<file path="src/rtl/updown_counter_pkg.sv">
// Shared constants and helpers for the configurable up/down counter.
// Range arithmetic is done at a fixed maximum width and then cast down by the user.
package updown_counter_pkg;

    localparam logic MODE_SAT  = 1'b0;
    localparam logic MODE_WRAP = 1'b1;

    localparam int MAX_WIDTH = 32;
    localparam logic [MAX_WIDTH:0] RANGE_ONE = 1;

    // Inclusive size of [lo, hi], one bit wider than the bounds so a full range fits.
    function automatic logic [MAX_WIDTH:0] range_size(
        input logic [MAX_WIDTH-1:0] lo,
        input logic [MAX_WIDTH-1:0] hi
    );
        return {1'b0, hi} - {1'b0, lo} + RANGE_ONE;
    endfunction

endpackage

</file>
<file path="src/rtl/updown_next_calc.sv">
// Combinational next-count computation: step up/down with saturate or wrap at the bounds.
// All comparisons are made one bit wider than the count so nothing overflows silently.
module updown_next_calc
    import updown_counter_pkg::*;
#(
    parameter int WIDTH = 4
) (
    input  logic [WIDTH-1:0] count,
    input  logic [WIDTH-1:0] bound_min,
    input  logic [WIDTH-1:0] bound_max,
    input  logic [WIDTH-1:0] step,
    input  logic             wrap,
    input  logic             inc,
    input  logic             dec,
    output logic [WIDTH-1:0] next_count,
    output logic             ovf,
    output logic             unf
);

    logic [WIDTH:0] count_ext;
    logic [WIDTH:0] min_ext;
    logic [WIDTH:0] max_ext;
    logic [WIDTH:0] step_ext;
    logic [WIDTH:0] range;
    logic [WIDTH:0] sum;
    logic [WIDTH:0] above_min;

    assign count_ext = {1'b0, count};
    assign min_ext   = {1'b0, bound_min};
    assign max_ext   = {1'b0, bound_max};
    assign step_ext  = {1'b0, step};
    assign range     = (WIDTH+1)'(range_size(MAX_WIDTH'(bound_min), MAX_WIDTH'(bound_max)));
    assign sum       = count_ext + step_ext;
    assign above_min = count_ext - min_ext;

    always_comb begin
        next_count = count;
        ovf        = 1'b0;
        unf        = 1'b0;
        if (inc && !dec) begin
            if (sum <= max_ext) begin
                next_count = WIDTH'(sum);
            end else begin
                ovf        = 1'b1;
                next_count = (wrap == MODE_WRAP) ? WIDTH'(sum - range) : bound_max;
            end
        end else if (dec && !inc) begin
            if (above_min >= step_ext) begin
                next_count = WIDTH'(count_ext - step_ext);
            end else begin
                unf = 1'b1;
                // Adding the range before subtracting keeps the intermediate non-negative.
                next_count = (wrap == MODE_WRAP) ? WIDTH'(count_ext + range - step_ext) : bound_min;
            end
        end
    end

endmodule

</file>
<file path="src/rtl/updown_counter_cfg.sv">
// Configurable up/down counter: run-time bounds, step and wrap mode loaded via a strobe,
// with rejected loads flagged and overflow/underflow reported as one-cycle pulses.
module updown_counter_cfg
    import updown_counter_pkg::*;
#(
    parameter int WIDTH    = 4,
    parameter int RST_WRAP = 0
) (
    input  logic             clk,
    input  logic             reset_n,
    input  logic             load_en,
    input  logic [WIDTH-1:0] cfg_min,
    input  logic [WIDTH-1:0] cfg_max,
    input  logic [WIDTH-1:0] cfg_step,
    input  logic             cfg_wrap,
    input  logic             count_inc,
    input  logic             count_dec,
    output logic [WIDTH-1:0] count,
    output logic             flag_count_max,
    output logic             flag_count_min,
    output logic             ovf_pulse,
    output logic             unf_pulse,
    output logic             cfg_err
);

    logic [WIDTH-1:0] count_q;
    logic [WIDTH-1:0] min_q;
    logic [WIDTH-1:0] max_q;
    logic [WIDTH-1:0] step_q;
    logic             wrap_q;
    logic             ovf_q;
    logic             unf_q;
    logic             cfg_err_q;

    logic [WIDTH-1:0] count_next;
    logic             ovf_next;
    logic             unf_next;
    logic [WIDTH:0]   cfg_range;
    logic             cfg_valid;

    updown_next_calc #(
        .WIDTH(WIDTH)
    ) u_next_calc (
        .count      (count_q),
        .bound_min  (min_q),
        .bound_max  (max_q),
        .step       (step_q),
        .wrap       (wrap_q),
        .inc        (count_inc),
        .dec        (count_dec),
        .next_count (count_next),
        .ovf        (ovf_next),
        .unf        (unf_next)
    );

    // A step no larger than the range keeps every wrapped result inside the bounds.
    assign cfg_range = (WIDTH+1)'(range_size(MAX_WIDTH'(cfg_min), MAX_WIDTH'(cfg_max)));
    assign cfg_valid = (cfg_min <= cfg_max) && (cfg_step != '0) && ({1'b0, cfg_step} <= cfg_range);

    always_ff @(posedge clk) begin
        if (!reset_n) begin
            count_q   <= '0;
            min_q     <= '0;
            max_q     <= '1;
            step_q    <= WIDTH'(1);
            wrap_q    <= 1'(RST_WRAP);
            ovf_q     <= 1'b0;
            unf_q     <= 1'b0;
            cfg_err_q <= 1'b0;
        end else if (load_en) begin
            ovf_q     <= 1'b0;
            unf_q     <= 1'b0;
            cfg_err_q <= !cfg_valid;
            if (cfg_valid) begin
                count_q <= cfg_min;
                min_q   <= cfg_min;
                max_q   <= cfg_max;
                step_q  <= cfg_step;
                wrap_q  <= cfg_wrap;
            end
        end else begin
            count_q   <= count_next;
            ovf_q     <= ovf_next;
            unf_q     <= unf_next;
            cfg_err_q <= 1'b0;
        end
    end

    assign count          = count_q;
    assign flag_count_max = (count_q == max_q);
    assign flag_count_min = (count_q == min_q);
    assign ovf_pulse      = ovf_q;
    assign unf_pulse      = unf_q;
    assign cfg_err        = cfg_err_q;

endmodule

</file>
<file path="config.mk">
export PLATFORM = ihp-sg13g2
export DESIGN_NAME = updown_counter_cfg
export DESIGN_NICKNAME = d
export VERILOG_FILES = /design/src/rtl/updown_counter_pkg.sv /design/src/rtl/updown_next_calc.sv /design/src/rtl/updown_counter_cfg.sv
export SDC_FILE = /design/constraint.sdc
export NUM_CORES = 1
export LEC_CHECK = 0
export ABC_AREA = 1
export BUFFER_PORTS_ARGS = -buffer_cell sg13g2_buf_4
export CAP_MARGIN = 15
export CORE_UTILIZATION = 65
export DETAILED_ROUTE_END_ITERATION = 8
export GPL_TIMING_DRIVEN = 0
export PLACE_DENSITY = 0.88
export SYNTH_ARGS = -nofsm -noshare
export SYNTH_HDL_FRONTEND = slang
export SYNTH_SLANG_ARGS = --single-unit
</file>
<file path="constraint.sdc">
create_clock -name clk -period 3.3 [get_ports clk]
set_input_delay 0.33 -clock clk [delete_from_list [all_inputs] [get_ports clk]]
set_output_delay 0.33 -clock clk [all_outputs]
set_load 0.01 [all_outputs]
</file>
==> results by group, run 1 <==
Global route
  • GR Util All Layers: 9.60%
  • Vias in the first global route: 2275
  • Initial antenna violation count: 0
  • Largest net degree at the start of global routing: 9
  • First-pass GRT wire length: 13.7 mm
  • Grt ovf: 0

Power
  • Total chip power: around 1.0 mW
  • Power per cell area: 225 nW/um2
  • Worst IR drop on VDD: roughly 2600 uV
  • Lkg Pwr: ~100 nW

Worst setup path
  • Worst EP arrival: about 1.9 ns
  • Crit-path max FO: 8
  • CP max stage cell: buf_1
  • Worst Setup Path Type: in2reg
  • Critical path startpoint category: primary input
  • CP Cell Sequence: buf_4 -> inv_1 -> nor2_1 -> nand2_1 -> a21oi_1 -> xor2_1 -> nor2_1 -> a21oi_1 -> nand2b_1 -> nand3_1 -> buf_2 -> inv_1 -> buf_2 -> buf_1 -> a21oi_1 -> o21ai_1
  • Most frequent CP cell: a21oi_1
  • Slowest stage delay, CP: 0.17 ns
  • Crit end category: flop
  • CP required: 3.36 ns

Die
  • Die extent in y: 113 um
  • Starting Density: between 60% and 70%
  • Core outline area: a little under 6000 um2
  • Die area: 12800 um2
  • Top-Level Pins: 27
  • Core Rows: 20
  • Tap Count: 0
  • Die X: 113 um

Clocking
  • Skew-Pair Late Insertion Delay: ~0.19 ns
  • Root Driver: buf_4
  • Cts hold-fix bufs: 0
  • Clock sink count: 20
  • Post-CTS resize count: 0
  • CTS H-tree depth: 2
  • Setup bufs post-CTS: 0
  • CTS Buf Count: 5
  • Longest Clk Path Bufs: 2
  • CTS tree: built
  • Clock slew at reported path FFs: roughly 0.04 ns

Yosys
  • Yosys reg bits: 20
  • Yosys warns: 1
  • Synth cell count leaders: nand2_1, inv_1, a21oi_1
  • Post-synth cell types: 26
  • Gate Count Post-Synth: around 360
  • Mapped cell area: 3950 um2
  • Top-count cell post-synth: nand2_1
  • Yosys top cell by area: dfrbpq_1
  • Post-synthesis sequential area ratio: ~25%
  • Top FF cell, synth: dfrbpq_1
  • Yosys top cell area share: 24.8%
  • Top post-synthesis cells by area: dfrbpq_1, nand2_1, a21oi_1
  • Syn_area_per_cell: around 11 um2

STA
  • RSZ-0062 raised after global routing: false
  • Min cycle time layout: ~1.9 ns
  • Final period utilization: a little under three fifths
  • Relative slew slack: 88.2%
  • TNS Setup: 0 ns
  • Final setup fails: 0
  • Slew Viols, Final: 0
  • Fmax: 537 MHz
  • Final hold violations: 0
  • Max-fanout violation count: 0
  • Measured slew at the worst slew-check pin: ~0.30 ns
  • Clk_skew: between 0.003 and 0.004 ns

Drt
  • DRC violations left: 0
  • Routed via count: roughly 2400
  • Final wirelength: between 8 and 9 mm
  • Vias per cell: 5.69
  • 1st-iter DRT viols: around 220
  • ANT nets after route: 0
  • Wirelength per Cell: 20.0 um
  • Pre-Repair DR Iteration Count: 4

Final layout
  • Proportion of layout cells with a drive suffix above 1: 10.5%
  • Area delta synth->final: 15.8%
  • # diodes: 0
  • Layout Nets: 439
  • Cell area after layout: 4570 um2

Placed design
  • Number of port buffers: 26
  • GPL Wtd Cong: 0.496
  • DP HPWL: 7.14 mm
  • Post-Place Cell Area: roughly 4500 um2

Job
  • Max-Cap Viols: 0

Min path
  • Hold crit path type: in2reg

Status
  • Status: finished clean
==> report_power, final <==
part           switching, mW  internal, mW
Sequential            0.0248         0.358
Clock                 0.0568        0.0558
Combinational          0.320         0.213
Total                  0.402         0.627
==> critical path: cells and delay by family <==
kind                      cells  cell delay (ns)
buffers and inverters         6             0.60
AOI/OAI and AO/OA             4             0.37
xor gates and xnor gates      1             0.16
and+or+nand+nor               5             0.46
==> area by class of cell <==
cell class | count | area [um2]
Tie cell | 20 | 145
Fill cell | 297 | 1270
Clock buffer | 5 | 72.6
Timing Repair Buffer | 31 | 414
Buffer | 8 | 79.8
Sequential cell | 20 | 980
Inverter | 51 | 281
Multi-Input combinational cell | 284 | 2600
==> final timing paths <==
kind                    from        end  slack [ns]  cells past startpoint
setup reg to reg    count[1]   count[1]        1.45                     14
setup / recovery  cfg_min[1]  step_q[0]        1.44                     16
hold / removal       reset_n    cfg_err        0.31                      3
hold reg to reg     min_q[3]   min_q[3]        0.37                      2
==> through the flow <==
| step | setup WS [ns] | hold slack [ns] | cells | utilization, % |
|---|---|---|---|---|
| after detailed placement | 1.28 | 0.358 | 414 | 77.0 |
| after global routing | 1.22 | 0.312 | 419 | 78.3 |
| after floorplan | 1.71 | 0.314 | 383 | - |
| final | 1.44 | 0.306 | 419 | 78.3 |
| after global placement | 1.40 | 0.353 | 409 | 76.4 |
| after CTS | 1.46 | 0.306 | 419 | 78.3 |
==> metal layers <==
layer	vias up	wire length (um)	GRT usage (%)
Metal1	1270	-	-
Metal2	1039	4410	25.4
Metal3	75	3450	14.1
Metal4	0	507	0.266
Metal5	-	0	0
==> placed cells by master (no fill, tap or decap) <==
cell      synthesis  final
a21o_1            1      1
a21oi_1          41     41
a21oi_2           2      2
a221oi_1          1      1
a22oi_1           5      5
and2_1            2      2
buf_1             4      9
buf_2             3      3
buf_4             0     31
buf_8             1      1
dfrbpq_1         20     20
inv_1            49     49
inv_2             2      2
nand2_1          81     81
nand2_2           2      2
nand2b_1          8      8
nand3_1          20     20
nor2_1           35     35
nor2_2            2      2
nor2b_1          10     10
nor3_1            6      6
nor3_2            1      1
nor4_1            3      3
o21ai_1          30     30
tiehi             1     20
xnor2_1          21     21
xor2_1           13     13
==> registers in the layout (all words and copies together), names as in the netlist <==
| name | count |
|---|---|
| count | 4 |
| cfg_err | 1 |
| min_q | 4 |
| step_q | 4 |
| max_q | 4 |
| unf_pulse | 1 |
| ovf_pulse | 1 |
| wrap_q | 1 |
==> cells by family after synthesis <==
kind of cell / after synthesis / synth area share (%)
AO/OA/AOI/OAI: 80 / 19.1
XOR/XNOR: 34 / 12.5
buffers and inverters: 59 / 9.15
flip-flops: 20 / 24.8
other: 1 / 0.184
AND/OR/NAND/NOR: 170 / 34.2
(Power assumes the default switching activity.)
==> inputs of run 2 (changes only) <==
--- a/config.mk
+++ b/config.mk
@@ -8,10 +8,10 @@
 export ABC_AREA = 1
 export BUFFER_PORTS_ARGS = -buffer_cell sg13g2_buf_4
 export CAP_MARGIN = 15
-export CORE_UTILIZATION = 65
+export CORE_UTILIZATION = 55
 export DETAILED_ROUTE_END_ITERATION = 8
 export GPL_TIMING_DRIVEN = 0
-export PLACE_DENSITY = 0.88
+export PLACE_DENSITY = 0.8
 export SYNTH_ARGS = -nofsm -noshare
 export SYNTH_HDL_FRONTEND = slang
 export SYNTH_SLANG_ARGS = --single-unit
==> constraint.sdc (replaced) <==
create_clock -name clk -period 1.5 [get_ports clk]
set_input_delay 0.15 -clock clk [delete_from_list [all_inputs] [get_ports clk]]
set_output_delay 0.15 -clock clk [all_outputs]
set_load 0.01 [all_outputs]
==> run 2 against run 1 <==
Effect of this change: the run now ends with setup timing unresolved; core utilization fell by 5.5 points; sequential share of layout area fell by 1.7 points; sequential power rose by 120%; die area rose by 12%; design area rose by 11%; register-to-register slack got worse by 1.6 ns; flip-flop and latch count did not move; non-clock buffer count rose by 40; critical path depth fell by 3; largest cell class unchanged; largest power group unchanged.
==> results by group, run 2 (synthesized netlist as in run 1, its figures left out) <==
Worst setup path
  • Most frequent CP cell: o21ai_1
  • Crit-path max FO: 6
  • Worst setup endpoint: count[1]
  • Crit end category: flop
  • CP max stage cell: dfrbpq_2
  • Flop2flop setup slack: -0.15 ns
  • Worst Setup Path Type: reg2reg
  • CP Cell Sequence: xnor2_1 -> o21ai_1 -> xnor2_1 -> inv_2 -> o21ai_1 -> nand3_1 -> nand2_2 -> buf_1 -> a21oi_2 -> nand2_1 -> o21ai_1 -> nor2_1 -> a21oi_1
  • Reg2Reg Depth: 13
  • R2R Path End: count[1]
  • CP required: between 1.5 and 2 ns
  • Delay-heaviest family, CP: compound AO/OA/AOI/OAI gates
  • Critical path startpoint category: flop
  • Crit path depth: 13
  • R2R Path Start: count[1]
  • WP buf/inv: 2
  • Worst EP arrival: between 1.5 and 2 ns
  • Critical Path Start: count[1]
  • Slowest stage delay, CP: roughly 0.2 ns

Drt
  • Metal4 wire len: between 700 and 800 um
  • 1st-iter DRT viols: between 150 and 200
  • Final wirelength: around 9.4 mm
  • ANT nets after route: 0
  • Metal3 Wirelength: approximately 3.8 mm
  • DRC violations left: 0
  • Vias per cell: ~5.7
  • Pre-Repair DR Iteration Count: 4
  • Routed via count: 2643
  • Wirelength per Cell: between 20 and 25 um
  • Metal2 Routed Length: 4.96 mm

STA
  • Min cycle time layout: 1.65 ns
  • Final setup fails: 13
  • Min setup slack post-route: -0.153 ns
  • Relative slew slack: between 90% and 100%
  • Max-fanout violation count: 0
  • TNS Setup: -0.962 ns
  • Measured slew at the worst slew-check pin: approximately 0.23 ns
  • Final hold violations: 0
  • Fmax: slightly above 600 MHz
  • Final period utilization: 110%
  • Clk_skew: about 0.0086 ns
  • RSZ-0062 raised after global routing: true
  • Slew Viols, Final: 0

Die
  • Top-Level Pins: 27
  • Die area: approximately 14000 um2
  • Core Rows: 22
  • Die extent in y: about 120 um
  • Tap Count: 0
  • Die X: around 120 um
  • Core outline area: ~7000 um2
  • Starting Density: between 50% and 60%

Power
  • Lkg Pwr: 142 nW
  • Power per cell area: approximately 500 nW/um2
  • Worst IR drop on VDD: ~6000 uV

Final layout
  • Most common cell after layout, fill and taps aside: nand2_1
  • Area delta synth->final: 28.7%
  • Non-Filler Instances: 462
  • Filler instances: 383
  • Layout Nets: between 400 and 500
  • # diodes: 0
  • Most frequent cells in the layout: nand2_1, buf_1, inv_1
  • Cell area after layout: 5080 um2
  • Sequential cell area: around 1000 um2
  • Multi-input logic area: approximately 2700 um2
  • Proportion of layout cells with a drive suffix above 1: slightly above 20%

Clocking
  • Skew-Pair Late Insertion Delay: 0.19 ns
  • Clock slew at reported path FFs: about 0.040 ns
  • CTS tree: built
  • Cts hold-fix bufs: 0
  • Clock sink count: 20
  • CTS H-tree depth: 2
  • Root Driver: buf_4
  • Longest Clk Path Bufs: 2
  • CTS Buf Count: 5

Global route
  • Metal3 Usage GRT: between 10% and 20%
  • Vias in the first global route: ~2500
  • Initial antenna violation count: 0
  • GRT Max-Usage Layer: Metal2
  • Grt ovf: 0
  • GR Util All Layers: under 10%
  • First-pass GRT wire length: about 15 mm
  • Metal2 usage: around 25%
  • Grt Metal4 use: 0%
  • Largest net degree at the start of global routing: 9

Status
  • Status: finished, violations left
  • Violated checks: setup timing

Min path
  • Hold crit path type: in2reg

Placed design
  • Post-Place Cell Area: 4500 um2
  • Number of port buffers: 26
  • Placed cells: between 400 and 500
  • GPL Wtd Cong: roughly 0.54
  • DP HPWL: 7.07 mm

Job
  • Max-Cap Viols: 0
run 2: changes by cell type in the layout (fill, tap and decap cells not counted), moves of 9 or more:
cell and change:
buf_1 +36, dfrbpq_1 -12, nand2_1 -9, dfrbpq_2 +12
nand2_2 +9
run 2: where the power goes:
part | total, mW | switching, mW | internal, mW
sequential | 0.857 | 0.0591 | 0.797
combinational | 1.39 | 0.799 | 0.592
clock | 0.271 | 0.126 | 0.145
total | 2.52 | 0.984 | 1.53
run 2: stage by stage:
stage	utilization (%)	hold WS [ns]	worst slack, ns	power, mW
floorplan	-	0.236	-0.0372	1.72
global placement	63.9	0.316	-0.301	1.96
detailed placement	64.4	0.317	-0.331	2.01
CTS	69.7	0.113	-0.115	2.40
global route	72.8	0.107	-0.268	2.70
finish	72.8	0.117	-0.153	2.52
run 2: worst min path at each step:
| stage | from | to | slack (ns) | cells after the start |
|---|---|---|---|---|
| CTS | reset_n | min_q[0] | 0.11 | 3 |
| detailed placement | reset_n | min_q[0] | 0.32 | 3 |
| global route | reset_n | min_q[0] | 0.11 | 3 |
| floorplan | reset_n | cfg_err | 0.24 | 2 |
| global placement | reset_n | cfg_err | 0.32 | 3 |
| finish | reset_n | min_q[0] | 0.12 | 3 |
run 2: area by class of cell:
class | instances | area share [%]
Timing Repair Buffer | 72 | 14.8
Multi-Input combinational cell | 284 | 53.2
Sequential cell | 20 | 19.7
Inverter | 51 | 5.86
Tie cell | 20 | 2.86
Buffer | 7 | 1.71
Clock buffer | 8 | 1.86
run 2: repair_timing:
action | in CTS | in global routing
hold endpoints to repair | 0 | 0
setup buffers | 23 | 18
pin swaps | 18 | 22
endpoints found under the setup margin | 14 | 16
resized for setup | 31 | 25
run 2: metal layers:
| metal | vias to the layer above | part of all wire [%] |
|---|---|---|
| Metal2 | 1164 | 53 |
| Metal4 | 0 | 7.6 |
| Metal1 | 1361 | - |
| Metal5 | - | 0 |
| Metal3 | 118 | 40 |
run 2: worst reg2reg max path, stage by stage, from the launching register on:
cell and delay [ns]:
dfrbpq_2 0.20, xnor2_1 0.14, o21ai_1 0.20, xnor2_1 0.19
inv_2 0.07, o21ai_1 0.10, nand3_1 0.13, nand2_2 0.12
buf_1 0.10, a21oi_2 0.05, nand2_1 0.04, o21ai_1 0.06
nor2_1 0.08, a21oi_1 0.06
